===== src/rtl/mc_ctrl.sv =====
// Multi-cycle MIPS-subset control FSM: sequences one shared ALU, memory, PC, IR
// and register file per instruction phase, and counts retired instructions.
module mc_ctrl #(
  parameter int unsigned CNT_W = 32,
  parameter int unsigned ALU_W = 3
) (
  input  logic             clk,
  input  logic             rst_n,
  input  logic [5:0]       op,
  input  logic [5:0]       funct,
  input  logic             zero,
  input  logic             overflow,
  input  logic             mem_ready,
  output logic             pc_wr,
  output logic [1:0]       pc_src,
  output logic             ir_wr,
  output logic             mem_rd,
  output logic             mem_wr,
  output logic             reg_wr,
  output logic             reg_dst,
  output logic             mem_to_reg,
  output logic             alu_src_a,
  output logic [1:0]       alu_src_b,
  output logic             ext_op,
  output logic [ALU_W-1:0] alu_ctr,
  output logic             illegal,
  output logic             instr_done,
  output logic [CNT_W-1:0] instr_cnt,
  output logic [3:0]       state
);

  typedef enum logic [3:0] {
    S_IF  = 4'd0,  S_ID  = 4'd1,  S_EXR = 4'd2,  S_WBR = 4'd3,
    S_EXI = 4'd4,  S_WBI = 4'd5,  S_MA  = 4'd6,  S_MRD = 4'd7,
    S_WBL = 4'd8,  S_MWR = 4'd9,  S_BR  = 4'd10, S_JMP = 4'd11
  } state_t;

  localparam logic [5:0] OP_R     = 6'b000000;
  localparam logic [5:0] OP_ORI   = 6'b001101;
  localparam logic [5:0] OP_ADDIU = 6'b001001;
  localparam logic [5:0] OP_LW    = 6'b100011;
  localparam logic [5:0] OP_SW    = 6'b101011;
  localparam logic [5:0] OP_BEQ   = 6'b000100;
  localparam logic [5:0] OP_J     = 6'b000010;

  localparam logic [5:0] FN_ADDU = 6'b100001;
  localparam logic [5:0] FN_ADD  = 6'b100000;
  localparam logic [5:0] FN_SUBU = 6'b100011;
  localparam logic [5:0] FN_SUB  = 6'b100010;
  localparam logic [5:0] FN_SLT  = 6'b101010;
  localparam logic [5:0] FN_OR   = 6'b100101;

  localparam logic [ALU_W-1:0] ALU_ADDU = ALU_W'(3'b000);
  localparam logic [ALU_W-1:0] ALU_ADD  = ALU_W'(3'b001);
  localparam logic [ALU_W-1:0] ALU_SUB  = ALU_W'(3'b101);
  localparam logic [ALU_W-1:0] ALU_SLT  = ALU_W'(3'b111);
  localparam logic [ALU_W-1:0] ALU_OR   = ALU_W'(3'b010);

  state_t           state_q, state_nx;
  logic [5:0]       op_q, funct_q;
  logic             ovf_q;
  logic [CNT_W-1:0] cnt_q;

  logic             pc_wr_c, ir_wr_c, mem_rd_c, mem_wr_c, reg_wr_c;
  logic             reg_dst_c, mem_to_reg_c, alu_src_a_c, ext_op_c;
  logic             illegal_c, instr_done_c;
  logic [1:0]       pc_src_c, alu_src_b_c;
  logic [ALU_W-1:0] alu_ctr_c;

  function automatic logic is_rfunct(input logic [5:0] f);
    return (f == FN_ADDU) || (f == FN_ADD) || (f == FN_SUBU) ||
           (f == FN_SUB)  || (f == FN_SLT) || (f == FN_OR);
  endfunction

  function automatic logic [ALU_W-1:0] rfunct_alu(input logic [5:0] f);
    case (f)
      FN_ADD:          return ALU_ADD;
      FN_SUBU, FN_SUB: return ALU_SUB;
      FN_SLT:          return ALU_SLT;
      FN_OR:           return ALU_OR;
      default:         return ALU_ADDU;
    endcase
  endfunction

  // State register plus the IR-field and overflow captures used by later phases
  always_ff @(posedge clk or negedge rst_n) begin
    if (!rst_n) begin
      state_q <= S_IF;
      op_q    <= '0;
      funct_q <= '0;
      ovf_q   <= 1'b0;
      cnt_q   <= '0;
    end else begin
      state_q <= state_nx;
      if (state_q == S_ID) begin
        op_q    <= op;
        funct_q <= funct;
      end
      if (state_q == S_EXR) ovf_q <= overflow;
      if (instr_done_c && !illegal_c) cnt_q <= cnt_q + CNT_W'(1);
    end
  end

  // Next-state and per-phase control decode
  always_comb begin
    state_nx     = S_IF;
    pc_wr_c      = 1'b0;
    pc_src_c     = 2'b00;
    ir_wr_c      = 1'b0;
    mem_rd_c     = 1'b0;
    mem_wr_c     = 1'b0;
    reg_wr_c     = 1'b0;
    reg_dst_c    = 1'b0;
    mem_to_reg_c = 1'b0;
    alu_src_a_c  = 1'b0;
    alu_src_b_c  = 2'b00;
    ext_op_c     = 1'b0;
    alu_ctr_c    = ALU_ADDU;
    illegal_c    = 1'b0;
    instr_done_c = 1'b0;
    case (state_q)
      S_IF: begin
        mem_rd_c    = 1'b1;
        alu_src_b_c = 2'b01;
        ir_wr_c     = mem_ready;
        pc_wr_c     = mem_ready;
        state_nx    = mem_ready ? S_ID : S_IF;
      end
      S_ID: begin
        // ALU forms the branch target speculatively while decoding
        alu_src_b_c = 2'b11;
        ext_op_c    = 1'b1;
        if (op == OP_R && is_rfunct(funct))         state_nx = S_EXR;
        else if (op == OP_ORI || op == OP_ADDIU)    state_nx = S_EXI;
        else if (op == OP_LW || op == OP_SW)        state_nx = S_MA;
        else if (op == OP_BEQ)                      state_nx = S_BR;
        else if (op == OP_J)                        state_nx = S_JMP;
        else begin
          illegal_c    = 1'b1;
          instr_done_c = 1'b1;
        end
      end
      S_EXR: begin
        alu_src_a_c = 1'b1;
        alu_ctr_c   = rfunct_alu(funct_q);
        state_nx    = S_WBR;
      end
      S_WBR: begin
        reg_dst_c    = 1'b1;
        alu_ctr_c    = rfunct_alu(funct_q);
        reg_wr_c     = !(ovf_q && (funct_q == FN_ADD || funct_q == FN_SUB));
        instr_done_c = 1'b1;
      end
      S_EXI: begin
        alu_src_a_c = 1'b1;
        alu_src_b_c = 2'b10;
        ext_op_c    = (op_q != OP_ORI);
        alu_ctr_c   = (op_q == OP_ORI) ? ALU_OR : ALU_ADDU;
        state_nx    = S_WBI;
      end
      S_WBI: begin
        reg_wr_c     = 1'b1;
        instr_done_c = 1'b1;
      end
      S_MA: begin
        alu_src_a_c = 1'b1;
        alu_src_b_c = 2'b10;
        ext_op_c    = 1'b1;
        state_nx    = (op_q == OP_LW) ? S_MRD : S_MWR;
      end
      S_MRD: begin
        mem_rd_c = 1'b1;
        state_nx = mem_ready ? S_WBL : S_MRD;
      end
      S_WBL: begin
        reg_wr_c     = 1'b1;
        mem_to_reg_c = 1'b1;
        instr_done_c = 1'b1;
      end
      S_MWR: begin
        mem_wr_c     = 1'b1;
        instr_done_c = mem_ready;
        state_nx     = mem_ready ? S_IF : S_MWR;
      end
      S_BR: begin
        alu_src_a_c  = 1'b1;
        alu_ctr_c    = ALU_SUB;
        pc_src_c     = 2'b01;
        pc_wr_c      = zero;
        instr_done_c = 1'b1;
      end
      S_JMP: begin
        pc_wr_c      = 1'b1;
        pc_src_c     = 2'b10;
        instr_done_c = 1'b1;
      end
      default: state_nx = S_IF;
    endcase
  end

  // Reset asserted silences every control output immediately
  assign pc_wr      = rst_n & pc_wr_c;
  assign pc_src     = rst_n ? pc_src_c : 2'b00;
  assign ir_wr      = rst_n & ir_wr_c;
  assign mem_rd     = rst_n & mem_rd_c;
  assign mem_wr     = rst_n & mem_wr_c;
  assign reg_wr     = rst_n & reg_wr_c;
  assign reg_dst    = rst_n & reg_dst_c;
  assign mem_to_reg = rst_n & mem_to_reg_c;
  assign alu_src_a  = rst_n & alu_src_a_c;
  assign alu_src_b  = rst_n ? alu_src_b_c : 2'b00;
  assign ext_op     = rst_n & ext_op_c;
  assign alu_ctr    = rst_n ? alu_ctr_c : '0;
  assign illegal    = rst_n & illegal_c;
  assign instr_done = rst_n & instr_done_c;
  assign instr_cnt  = cnt_q;
  assign state      = state_q;

endmodule

===== config.mk =====
export PLATFORM = ihp-sg13g2
export DESIGN_NAME = mc_ctrl
export DESIGN_NICKNAME = d
export VERILOG_FILES = /design/src/rtl/mc_ctrl.sv
export SDC_FILE = /design/constraint.sdc
export NUM_CORES = 1
export LEC_CHECK = 0
export BUFFER_PORTS_ARGS = -buffer_cell sg13g2_buf_2
export CORE_UTILIZATION = 50
export DETAILED_ROUTE_END_ITERATION = 8
export PLACE_DENSITY = 0.73
export SLEW_MARGIN = 15
export SYNTH_ARGS = -nofsm -noshare
export SYNTH_HDL_FRONTEND = slang
export SYNTH_SLANG_ARGS = --single-unit

===== constraint.sdc =====
create_clock -name clk -period 1.4 [get_ports clk]
set_input_delay 0.07 -clock clk [delete_from_list [all_inputs] [get_ports clk]]
set_output_delay 0.07 -clock clk [all_outputs]
set_load 0.01 [all_outputs]

After elaboration in Yosys (flattened, before gate mapping)

Index checks and enable logic that the tools add are counted.

Register bits: 49

Add/sub/neg operators: 1
Eq/ne operators: 31
Multiplexer cells: 34
Bitwise gates (word level): 11
Reductions and logical operators: 23

Operators with widths:

| cell                  | number |
|---|---|
| $eq 6x6->1 const B    | 14 |
| $add 32x1->32 const B | 1 |
| $mux 4                | 8 |
| $pmux 4 s7            | 1 |
| $eq 6x4->1 const B    | 3 |
| $eq 4x3->1 const B    | 4 |
| $eq 4x4->1 const B    | 4 |
| $mux 1                | 13 |
| $pmux 3 s4            | 1 |
| $reduce_or 2->1       | 6 |
| $and 1x1->1           | 11 |
| $pmux 3 s3            | 1 |
| $eq 4x2->1 const B    | 2 |
| $logic_or 1x1->1      | 8 |
| $eq 6x2->1 const B    | 1 |
| $eq 6x3->1 const B    | 1 |
| $logic_not 6->1       | 1 |
| $mux 2                | 3 |
| $ne 6x4->1 const B    | 1 |
| $pmux 1 s3            | 2 |
| $pmux 2 s3            | 1 |
| $reduce_or 5->1       | 1 |
| $eq 4x1->1 const B    | 1 |
| $logic_not 4->1       | 1 |
| other kinds (6)       | 10 |

Longest topological paths before layout

Gate-level depths: netlist of run 1.

Depth after elaboration: 11
Depth in mapped cells: 7

Least setup slack after synthesis of run 1

OpenSTA, ideal clock, no wires.

Path kind: flip-flop to flip-flop
Start point: register state_q[0] (netlist: state[0])
End point: register cnt_q[8] (netlist: instr_cnt[8])
Library setup time: 124 ps
Data arrival time: 1051 ps
Required time: 1276 ps
Slack: 225 ps
Stages on the path, launching flop included: 8
Clock period less this slack: 1175 ps
Cell sequence: dfrbpq_1 buf_8 nor2b_2 a22oi_1 a21oi_2 buf_8 nand3_1 xnor2_1

Longest elaborated chain between the ends: 4
Elaborated cells on any way between the ends: 12
Classes of those cells: eq/ne (7); mux (2); reduce/logical (3)

RTL lines:

| item                                                | RTL line | text |
|---|---|---|
| from (decl)                                         | 59       | `state_t state_q, state_nx;` |
| from (signal assigned)                              | 94       | `state_q <= state_nx;` |
| $eq 4x4->1, or another cell as far along            | 121      | `case (state_q)` |
| $reduce_or 5->1 (no line) or $mux 1 (tied branches) | -        |  |
| $pmux 1 s3 or $logic_not 1->1 (tied branches)       | 121, 100 |  |
| $logic_and 1x1->1 *                                 | 100      | `if (instr_done_c && !illegal_c) cnt_q <= cnt_q + CNT_W'(1);` |
| to (signal assigned)                                | 100      |  |
| to (decl)                                           | 62       | `logic [CNT_W-1:0] cnt_q;` |

Every way passes the cells marked *; elsewhere a longest branch is shown, timed or not.
A chain may end at the register's enable or synchronous reset.

Worst setup path in the final report of run 1

Start point: register state_q[2] (netlist: state[2])
End point: register cnt_q[26] (netlist: instr_cnt[26])

The elaborated chain is that of the path after synthesis.

==> flow_summary.rst, run 1 <==
.. list-table::
   :header-rows: 1

   * - Metric
     - Value
   * - Status
     - complete, no violations
   * - Initial standard-cell utilization of the core
     - between 50% and 60%
   * - Sequential element share of the synthesized area
     - 50.11%
   * - Wire length on Metal4
     - 157 um
   * - Count of input and output buffers
     - 70
   * - Switching portion of total power
     - 22.63%
   * - Startpoint-to-endpoint class of the critical path
     - reg -> reg
   * - Total number of yosys warnings
     - 1
   * - Die span in x
     - 132.9 um
   * - Post-Syn Instances
     - 276
   * - Fraction of power consumed by combinational cells
     - 19.6%
   * - Clock tree from TritonCTS
     - built
   * - Maximum clock insertion buffer count
     - 2
   * - Multi-input logic area
     - 2255 um^2
   * - DRT antenna net count
     - 0
   * - Number of nets at the end of the flow
     - 394
   * - Core occupancy in the finished layout
     - 62.50%
   * - Number of rows created at floorplan
     - 25
   * - Crit path launch type
     - flop
   * - Net switching power of the design
     - 0.0008313 W
   * - Flip-flop and latch count after synthesis
     - slightly below 50
   * - Drc violations
     - 0
   * - Most used standard cell by instance count after synthesis
     - sg13g2_dfrbpq_1
   * - Cell types with the highest counts after synthesis
     - 49 x sg13g2_dfrbpq_1, 30 x sg13g2_xnor2_1, 24 x sg13g2_nand3_1
   * - Global placement routability congestion
     - slightly below 0.5
   * - Crit path time final
     - 1.325 ns
   * - Fin crit share
     - about 95%
   * - Clock-pin slew on the worst setup and hold paths
     - 0.05 ns
   * - Sequential fraction of design power
     - 65.0%
   * - CTS buffer count
     - 9
   * - Root buffer selected by CTS
     - sg13g2_buf_4
   * - Placed Instances
     - 363
   * - Total Die Area
     - 17660 um^2
   * - Reg2reg setup slack
     - ~0.075 ns
   * - Most instantiated flip-flop cell in the synthesis netlist
     - sg13g2_dfrbpq_1
   * - Max Cap Violations
     - 0
   * - Overall overflow remaining after global route
     - 0
   * - Maximum fanout encountered on the critical timing path
     - 8
   * - Maximum number of pins on one net before global-route repair
     - 9
   * - Via density per instance
     - just under 6
   * - Total wire length
     - 9.404 mm
   * - Leakage power total
     - 246.5 nW
   * - Initial DRT Pass Iterations
     - 4
   * - Data required time of the critical path
     - 1.51 ns
   * - Fill cell total of the finished layout
     - just under 500
   * - Top cell type's share of synthesized area
     - 50.11%
   * - Wire length on Metal2
     - 5.146 mm
   * - Power Density
     - 638.1 nW/um^2
   * - Flip-flop and latch area
     - around 2400 um^2
   * - Hold Buf Count CTS
     - 0
   * - Count of antenna diodes in the layout
     - 0
   * - Setup repair after global routing missed its margin
     - yes
   * - Slew at the pin closest to its max-slew limit
     - 0.2641 ns
   * - Number of well taps
     - 0
   * - Cell Int Power
     - 0.002841 W
   * - Number of H-tree levels
     - 3
   * - Nets in the synthesized netlist
     - roughly 290
   * - Leading area contributor after synthesis
     - sg13g2_dfrbpq_1
   * - Core region area
     - 9208 um^2
   * - Detail-routed net length per standard cell
     - approximately 25 um
   * - First DRT Iteration DRCs
     - 141
   * - Sum of net half-perimeters after detailed placement
     - 7.434 mm
   * - Tightest slew margin relative to the limit
     - just under 90%
   * - TritonCTS sink count
     - 49
   * - Number of hold violations in the final report
     - 0
   * - Number of max-fanout violations in the final report
     - 0
   * - Leading post-synthesis cells by cell area
     - sg13g2_dfrbpq_1 50%, sg13g2_xnor2_1 9.1%, sg13g2_nand3_1 4.5%
   * - Min-Delay Path Class
     - in -> reg
   * - Metal3 WL post-DR
     - 4.075 mm
   * - Clock insertion delay at the later pin of the skew report
     - 0.23 ns
   * - Area of the mapped netlist
     - approximately 4800 um^2
   * - Proportion of power drawn by the clock network
     - 15.4%
   * - Worst hold margin
     - 0.02325 ns
   * - Crit path setup slack, layout
     - 0.07473 ns
   * - Vias
     - approximately 2200
   * - Arr. time, crit path
     - 1.44 ns
   * - Worst setup slack before clock tree synthesis
     - 0.08388 ns
   * - Average size of a mapped cell
     - 17.36 um^2
   * - Max IR drop VDD
     - between 6 and 7 mV
   * - Overall die height
     - 132.9 um
   * - Antenna violations before repair
     - 0
   * - Count of boundary I/O pins
     - 71
   * - Synthesis-to-layout area growth
     - 20.15%
   * - Number of global-route vias before repair
     - around 2300
   * - Finished Layout Cells
     - 382
   * - Endpoint kind of the worst setup timing path
     - flop
   * - Final Total Pwr
     - 0.003673 W
   * - Final Slew Violations
     - 0
   * - Number of distinct library cell variants in the gate-level netlist after synthesis
     - 31
   * - Number of setup violations in the final report
     - 0
   * - Share of final-layout standard cells stronger than drive strength 1
     - 26.70%
   * - Total GRT Usage
     - 7.261%
   * - Highest Clock Rate
     - 0.7546 GHz
   * - Wire length of the first global-routing pass
     - about 14 mm
   * - Final setup skew
     - 0.005449 ns
-- registers in the layout, summed over array words and instances (netlist names) --
name       cells
op_q           6
funct_q        6
state          4
instr_cnt     32
ovf_q          1
-- cells in the final DEF, fill, tap and decap left out, types with 3 or more instances in the layout --
cell and instances:
sg13g2_buf_2 76, sg13g2_dfrbpq_1 47, sg13g2_xnor2_1 30, sg13g2_nand3_1 24
sg13g2_buf_1 22, sg13g2_nand2_1 19, sg13g2_nand4_1 18, sg13g2_inv_1 16
sg13g2_nor2_1 14, sg13g2_o21ai_1 12, sg13g2_and2_1 11, sg13g2_buf_4 11
sg13g2_nor3_1 10, sg13g2_a21oi_1 10, sg13g2_mux2_1 10, sg13g2_and3_1 8
sg13g2_nor2b_1 6, sg13g2_nand2b_1 5, sg13g2_nand2_2 4, sg13g2_and4_1 4
sg13g2_nor2_2 3, sg13g2_nor2b_2 3, sg13g2_nand3b_1 3, sg13g2_a22oi_1 3
-- final timing paths --
path                       depth (start not counted)          start            end
hold reg to reg                                    1  instr_cnt[31]  instr_cnt[31]
setup / recovery                                   7       state[2]  instr_cnt[26]
max in group asynchronous                          4          rst_n   instr_cnt[6]
min in group asynchronous                          1          rst_n        op_q[4]
hold / removal                                     3       funct[4]     funct_q[4]
setup reg to reg                                   7       state[2]  instr_cnt[26]
-- through the flow --
step	instance area [um^2]	TNS [ns]
3_3_place_gp	5510	0
4_1_cts	5694	0
5_1_grt	5755	-0.009870
2_1_floorplan	4790	0
3_5_place_dp	5510	0
6_report	5755	0
-- per-layer routing --
layer   share of wire, %  track usage (%)  vias to the layer above
Metal1                 -                -                     1209
Metal2                55            18.29                     1000
Metal3                43            11.57                       35
Metal4               1.7                0                        2
Metal5              0.26                0                        -
-- area by class of cell --
cell class,instances,share of cell area [%]
clock buffer,9,2.270
clock inverter,7,0.6620
inverter,9,0.8512
multi-input combinational,208,39.19
sequential,49,41.77
timing repair buffer,100,15.26
-- power by group through the flow --
stage	logic [W]	registers [W]	clock network [W]
final	0.000721	0.00239	0.000564
after floorplan	0.000470	0.00238	0
after global placement	0.000679	0.00240	0
after global routing	0.000794	0.00242	0.000634
after CTS	0.000701	0.00239	0.000576
after detailed placement	0.000691	0.00241	0
-- what timing repair did --
action	4_1_cts	5_1_grt
setup buffers	0	3
pin swaps	0	1
endpoints found under the setup margin	3	17
gates resized for setup	2	13
-- critical path: stages, from the launching register on --
cell	delay, ns
sg13g2_dfrbpq_1	0.26
sg13g2_nor2b_2	0.20
sg13g2_a22oi_1	0.12
sg13g2_buf_4	0.11
sg13g2_a21oi_2	0.11
sg13g2_buf_4	0.16
sg13g2_nand4_1	0.13
sg13g2_xnor2_1	0.12
-- logic make-up (layout without fill, tap and decap cells) --
group,Yosys count,in the layout,share of synthesized area [%]
and+or+nand+nor,136,136,26.63
xor gates and xnor gates,32,32,9.697
DFF,49,49,50.11
AOI/OAI and AO/OA,30,30,6.286
muxes,10,10,3.788
buffers and inverters,19,125,3.485
Power figures use the tool's default switching activity.
==> run 2: changes to the inputs <==
--- a/config.mk
+++ b/config.mk
@@ -6,9 +6,12 @@
 export NUM_CORES = 1
 export LEC_CHECK = 0
 export BUFFER_PORTS_ARGS = -buffer_cell sg13g2_buf_2
-export CORE_UTILIZATION = 50
+export CELL_PAD_IN_SITES_DETAIL_PLACEMENT = 0
+export CELL_PAD_IN_SITES_GLOBAL_PLACEMENT = 1
+export CORE_UTILIZATION = 43
 export DETAILED_ROUTE_END_ITERATION = 8
-export PLACE_DENSITY = 0.73
+export PLACE_DENSITY = 0.79
+export SETUP_SLACK_MARGIN = 0.5
 export SLEW_MARGIN = 15
 export SYNTH_ARGS = -nofsm -noshare
 export SYNTH_HDL_FRONTEND = slang
==> flow_summary.rst, run 2 (synthesized netlist as in run 1, its figures left out) <==
.. list-table::
   :header-rows: 1

   * - Metric
     - Value
   * - Number of global-route vias before repair
     - 2572 (+11%)
   * - Critical path cell sequence
     - nor2b_2, a22oi_1, buf_1, a21oi_2, buf_8, nand4_1, xnor2_1
   * - Multi-input logic area
     - 2417 um^2 (+7.2%)
   * - Fin crit share
     - 86.40% (-8.3 points)
   * - Number of max-fanout violations in the final report
     - 0 (unchanged)
   * - Flip-flop and latch area
     - 2433 um^2 (+1.2%)
   * - Core region area
     - 10730 um^2 (+17%)
   * - Power Density
     - 613.9 nW/um^2 (-3.8%)
   * - Wire length of the first global-routing pass
     - 16.62 mm (+15%)
   * - Most frequent cells in the layout
     - 88 x sg13g2_buf_2, 41 x sg13g2_buf_1, 31 x sg13g2_dfrbpq_1
   * - Maximum fanout encountered on the critical timing path
     - 6 (-2)
   * - CP max stage cell
     - sg13g2_dfrbpq_2
   * - Switching portion of total power
     - 23.69% (+1.1 points)
   * - Placed Instances
     - 366 (+0.83%)
   * - Wire length on Metal4
     - 347 um (+120%)
   * - Crit path launch type
     - flop
   * - Max FFs per register
     - 32 (unchanged)
   * - Clock-pin slew on the worst setup and hold paths
     - 0.05 ns (about the same)
   * - Maximum clock insertion buffer count
     - 2 (unchanged)
   * - Metal3 WL post-DR
     - 4.416 mm (+8.4%)
   * - Number of hold violations in the final report
     - 0 (unchanged)
   * - Number of nets at the end of the flow
     - 441 (+12%)
   * - Slew at the pin closest to its max-slew limit
     - 0.2236 ns (-0.04049 ns)
   * - Die span in x
     - 140.5 um (+5.8%)
   * - Buffers & Inverters on Critical Path
     - 2 (unchanged)
   * - Max IR drop VDD
     - 7.729 mV (+21%)
   * - Arr. time, crit path
     - 1.33 ns (-0.11 ns)
   * - Synthesis-to-layout area growth
     - 37.27%
   * - Leakage power total
     - 301.6 nW (+22%)
   * - Initial DRT Pass Iterations
     - 4 (unchanged)
   * - Min-Delay Path Class
     - in -> reg
   * - Proportion of power drawn by the clock network
     - 14.1% (-1.3 points)
   * - Instance area after placement
     - 5554 um^2 (+0.79%)
   * - Fraction of power consumed by combinational cells
     - 26.2% (+6.6 points)
   * - Count of boundary I/O pins
     - 71 (unchanged)
   * - Most common library cell in the layout ignoring fill and taps
     - sg13g2_buf_2
   * - Global placement routability congestion
     - 0.5076 (+2.3%)
   * - Via density per instance
     - 5.828 (-0.89%)
   * - Net switching power of the design
     - 0.0009563 W (+15%)
   * - Root buffer selected by CTS
     - sg13g2_buf_4
   * - Core occupancy in the finished layout
     - 61.29% (-1.2 points)
   * - Max Cap Violations
     - 0 (unchanged)
   * - Overall overflow remaining after global route
     - 0 (unchanged)
   * - CP max stage delay
     - 0.21 ns (-0.05 ns)
   * - Data required time of the critical path
     - 1.52 ns (about the same)
   * - Final Slew Violations
     - 0 (unchanged)
   * - Clock insertion delay at the later pin of the skew report
     - 0.23 ns (about the same)
   * - Setup repair after global routing missed its margin
     - yes
   * - Overall die height
     - 140.5 um (+5.8%)
   * - Share of final-layout standard cells stronger than drive strength 1
     - 42.42% (+16 points)
   * - Number of H-tree levels
     - 3 (unchanged)
   * - Finished Layout Cells
     - 429 (+12%)
   * - CTS buffer count
     - 9 (unchanged)
   * - Final sum of negative setup slack
     - 0 ns (unchanged)
   * - Crit path time final
     - 1.210 ns (-0.1157 ns)
   * - Fill cell total of the finished layout
     - 573 (+18%)
   * - Total wire length
     - 10.50 mm (+12%)
   * - DRT antenna net count
     - 0 (unchanged)
   * - Count of input and output buffers
     - 70 (unchanged)
   * - Number of setup violations in the final report
     - 0 (unchanged)
   * - Tightest slew margin relative to the limit
     - 91.08% (+1.6 points)
   * - Wire length on Metal2
     - 5.724 mm (+11%)
   * - Drc violations
     - 0 (unchanged)
   * - First DRT Iteration DRCs
     - 162 (+15%)
   * - Worst hold margin
     - 0.03200 ns (+0.008751 ns)
   * - Number of well taps
     - 0 (unchanged)
   * - Status
     - complete, no violations
   * - Final setup skew
     - 0.005780 ns (+0.0003311 ns)
   * - Detail-routed net length per standard cell
     - 24.46 um (-0.63%)
   * - Sum of net half-perimeters after detailed placement
     - 7.752 mm (+4.3%)
   * - Total GRT Usage
     - 7.375% (+0.11 points)
   * - Startpoint-to-endpoint class of the critical path
     - reg -> reg
   * - Number of rows created at floorplan
     - 27 (+8.0%)
   * - Clock tree from TritonCTS
     - built
   * - Maximum number of pins on one net before global-route repair
     - 9 (unchanged)
   * - Count of antenna diodes in the layout
     - 0 (unchanged)
   * - Antenna violations before repair
     - 0 (unchanged)
   * - Finished Cell Area
     - 6575 um^2 (+14%)
   * - Total Die Area
     - 19750 um^2 (+12%)
   * - Endpoint kind of the worst setup timing path
     - flop
   * - Vias
     - 2500 (+11%)
   * - Initial standard-cell utilization of the core
     - 44.65% (-7.4 points)
   * - Sequential fraction of design power
     - 59.6% (-5.4 points)
   * - Hold Buf Count CTS
     - 0 (unchanged)
   * - TritonCTS sink count
     - 49 (unchanged)
   * - Cell Int Power
     - 0.003080 W (+8.4%)
   * - Highest Clock Rate
     - 0.8267 GHz (+9.6%)
   * - Largest delay share family, worst path
     - compound AO/OA/AOI/OAI gates
-- run 2: cell count changes in the layout (fill, tap and decap cells not counted), sizes merged --
cell,before,now
buf,109,156
-- run 2: metal layers --
layer	vias to the layer above	global-route usage, %	part of all wire (%)
Metal5	-	0	0.067
Metal4	2	0.2595	3.3
Metal3	58	11.26	42
Metal2	1126	18.92	55
Metal1	1314	-	-
-- run 2: worst paths after layout --
kind | startpoint | endpoint | slack [ns] | depth (start not counted)
hold reg to reg | instr_cnt[31] | instr_cnt[31] | 0.29 | 1
setup / recovery | state[0] | instr_cnt[9] | 0.19 | 7
max in group asynchronous | rst_n | instr_cnt[5] | 0.74 | 4
min in group asynchronous | rst_n | op_q[2] | 0.08 | 1
setup reg to reg | state[0] | instr_cnt[9] | 0.19 | 7
hold / removal | overflow | ovf_q | 0.03 | 2
-- run 2: area by class of cell --
type                       count  area share (%)
clock buffer                   9           1.987
multi-input combinational    208           36.75
clock inverter                 7          0.5795
sequential                    49           37.00
inverter                       9          0.9658
timing repair buffer         147           22.71
-- run 2: through the flow --
step	setup WS (ns)	total power, W
2_1_floorplan	0.2462	0.002858
3_3_place_gp	0.1964	0.003115
3_5_place_dp	0.1457	0.003133
4_1_cts	0.2050	0.003986
5_1_grt	0.1097	0.004225
6_report	0.1904	0.004037
-- run 2: power by group through the flow --
stage | clock network (W) | logic (W) | registers (W)
6_report | 0.000571 | 0.00106 | 0.00241
5_1_grt | 0.000634 | 0.00116 | 0.00243
4_1_cts | 0.000583 | 0.000996 | 0.00241
3_5_place_dp | 0 | 0.000715 | 0.00242
3_3_place_gp | 0 | 0.000705 | 0.00241
2_1_floorplan | 0 | 0.000470 | 0.00239
-- run 2: what timing repair did --
item	4_1_cts	5_1_grt
gates resized for setup	82	24
pin swaps	26	14
setup buffers	32	15
setup endpoints to repair	68	68
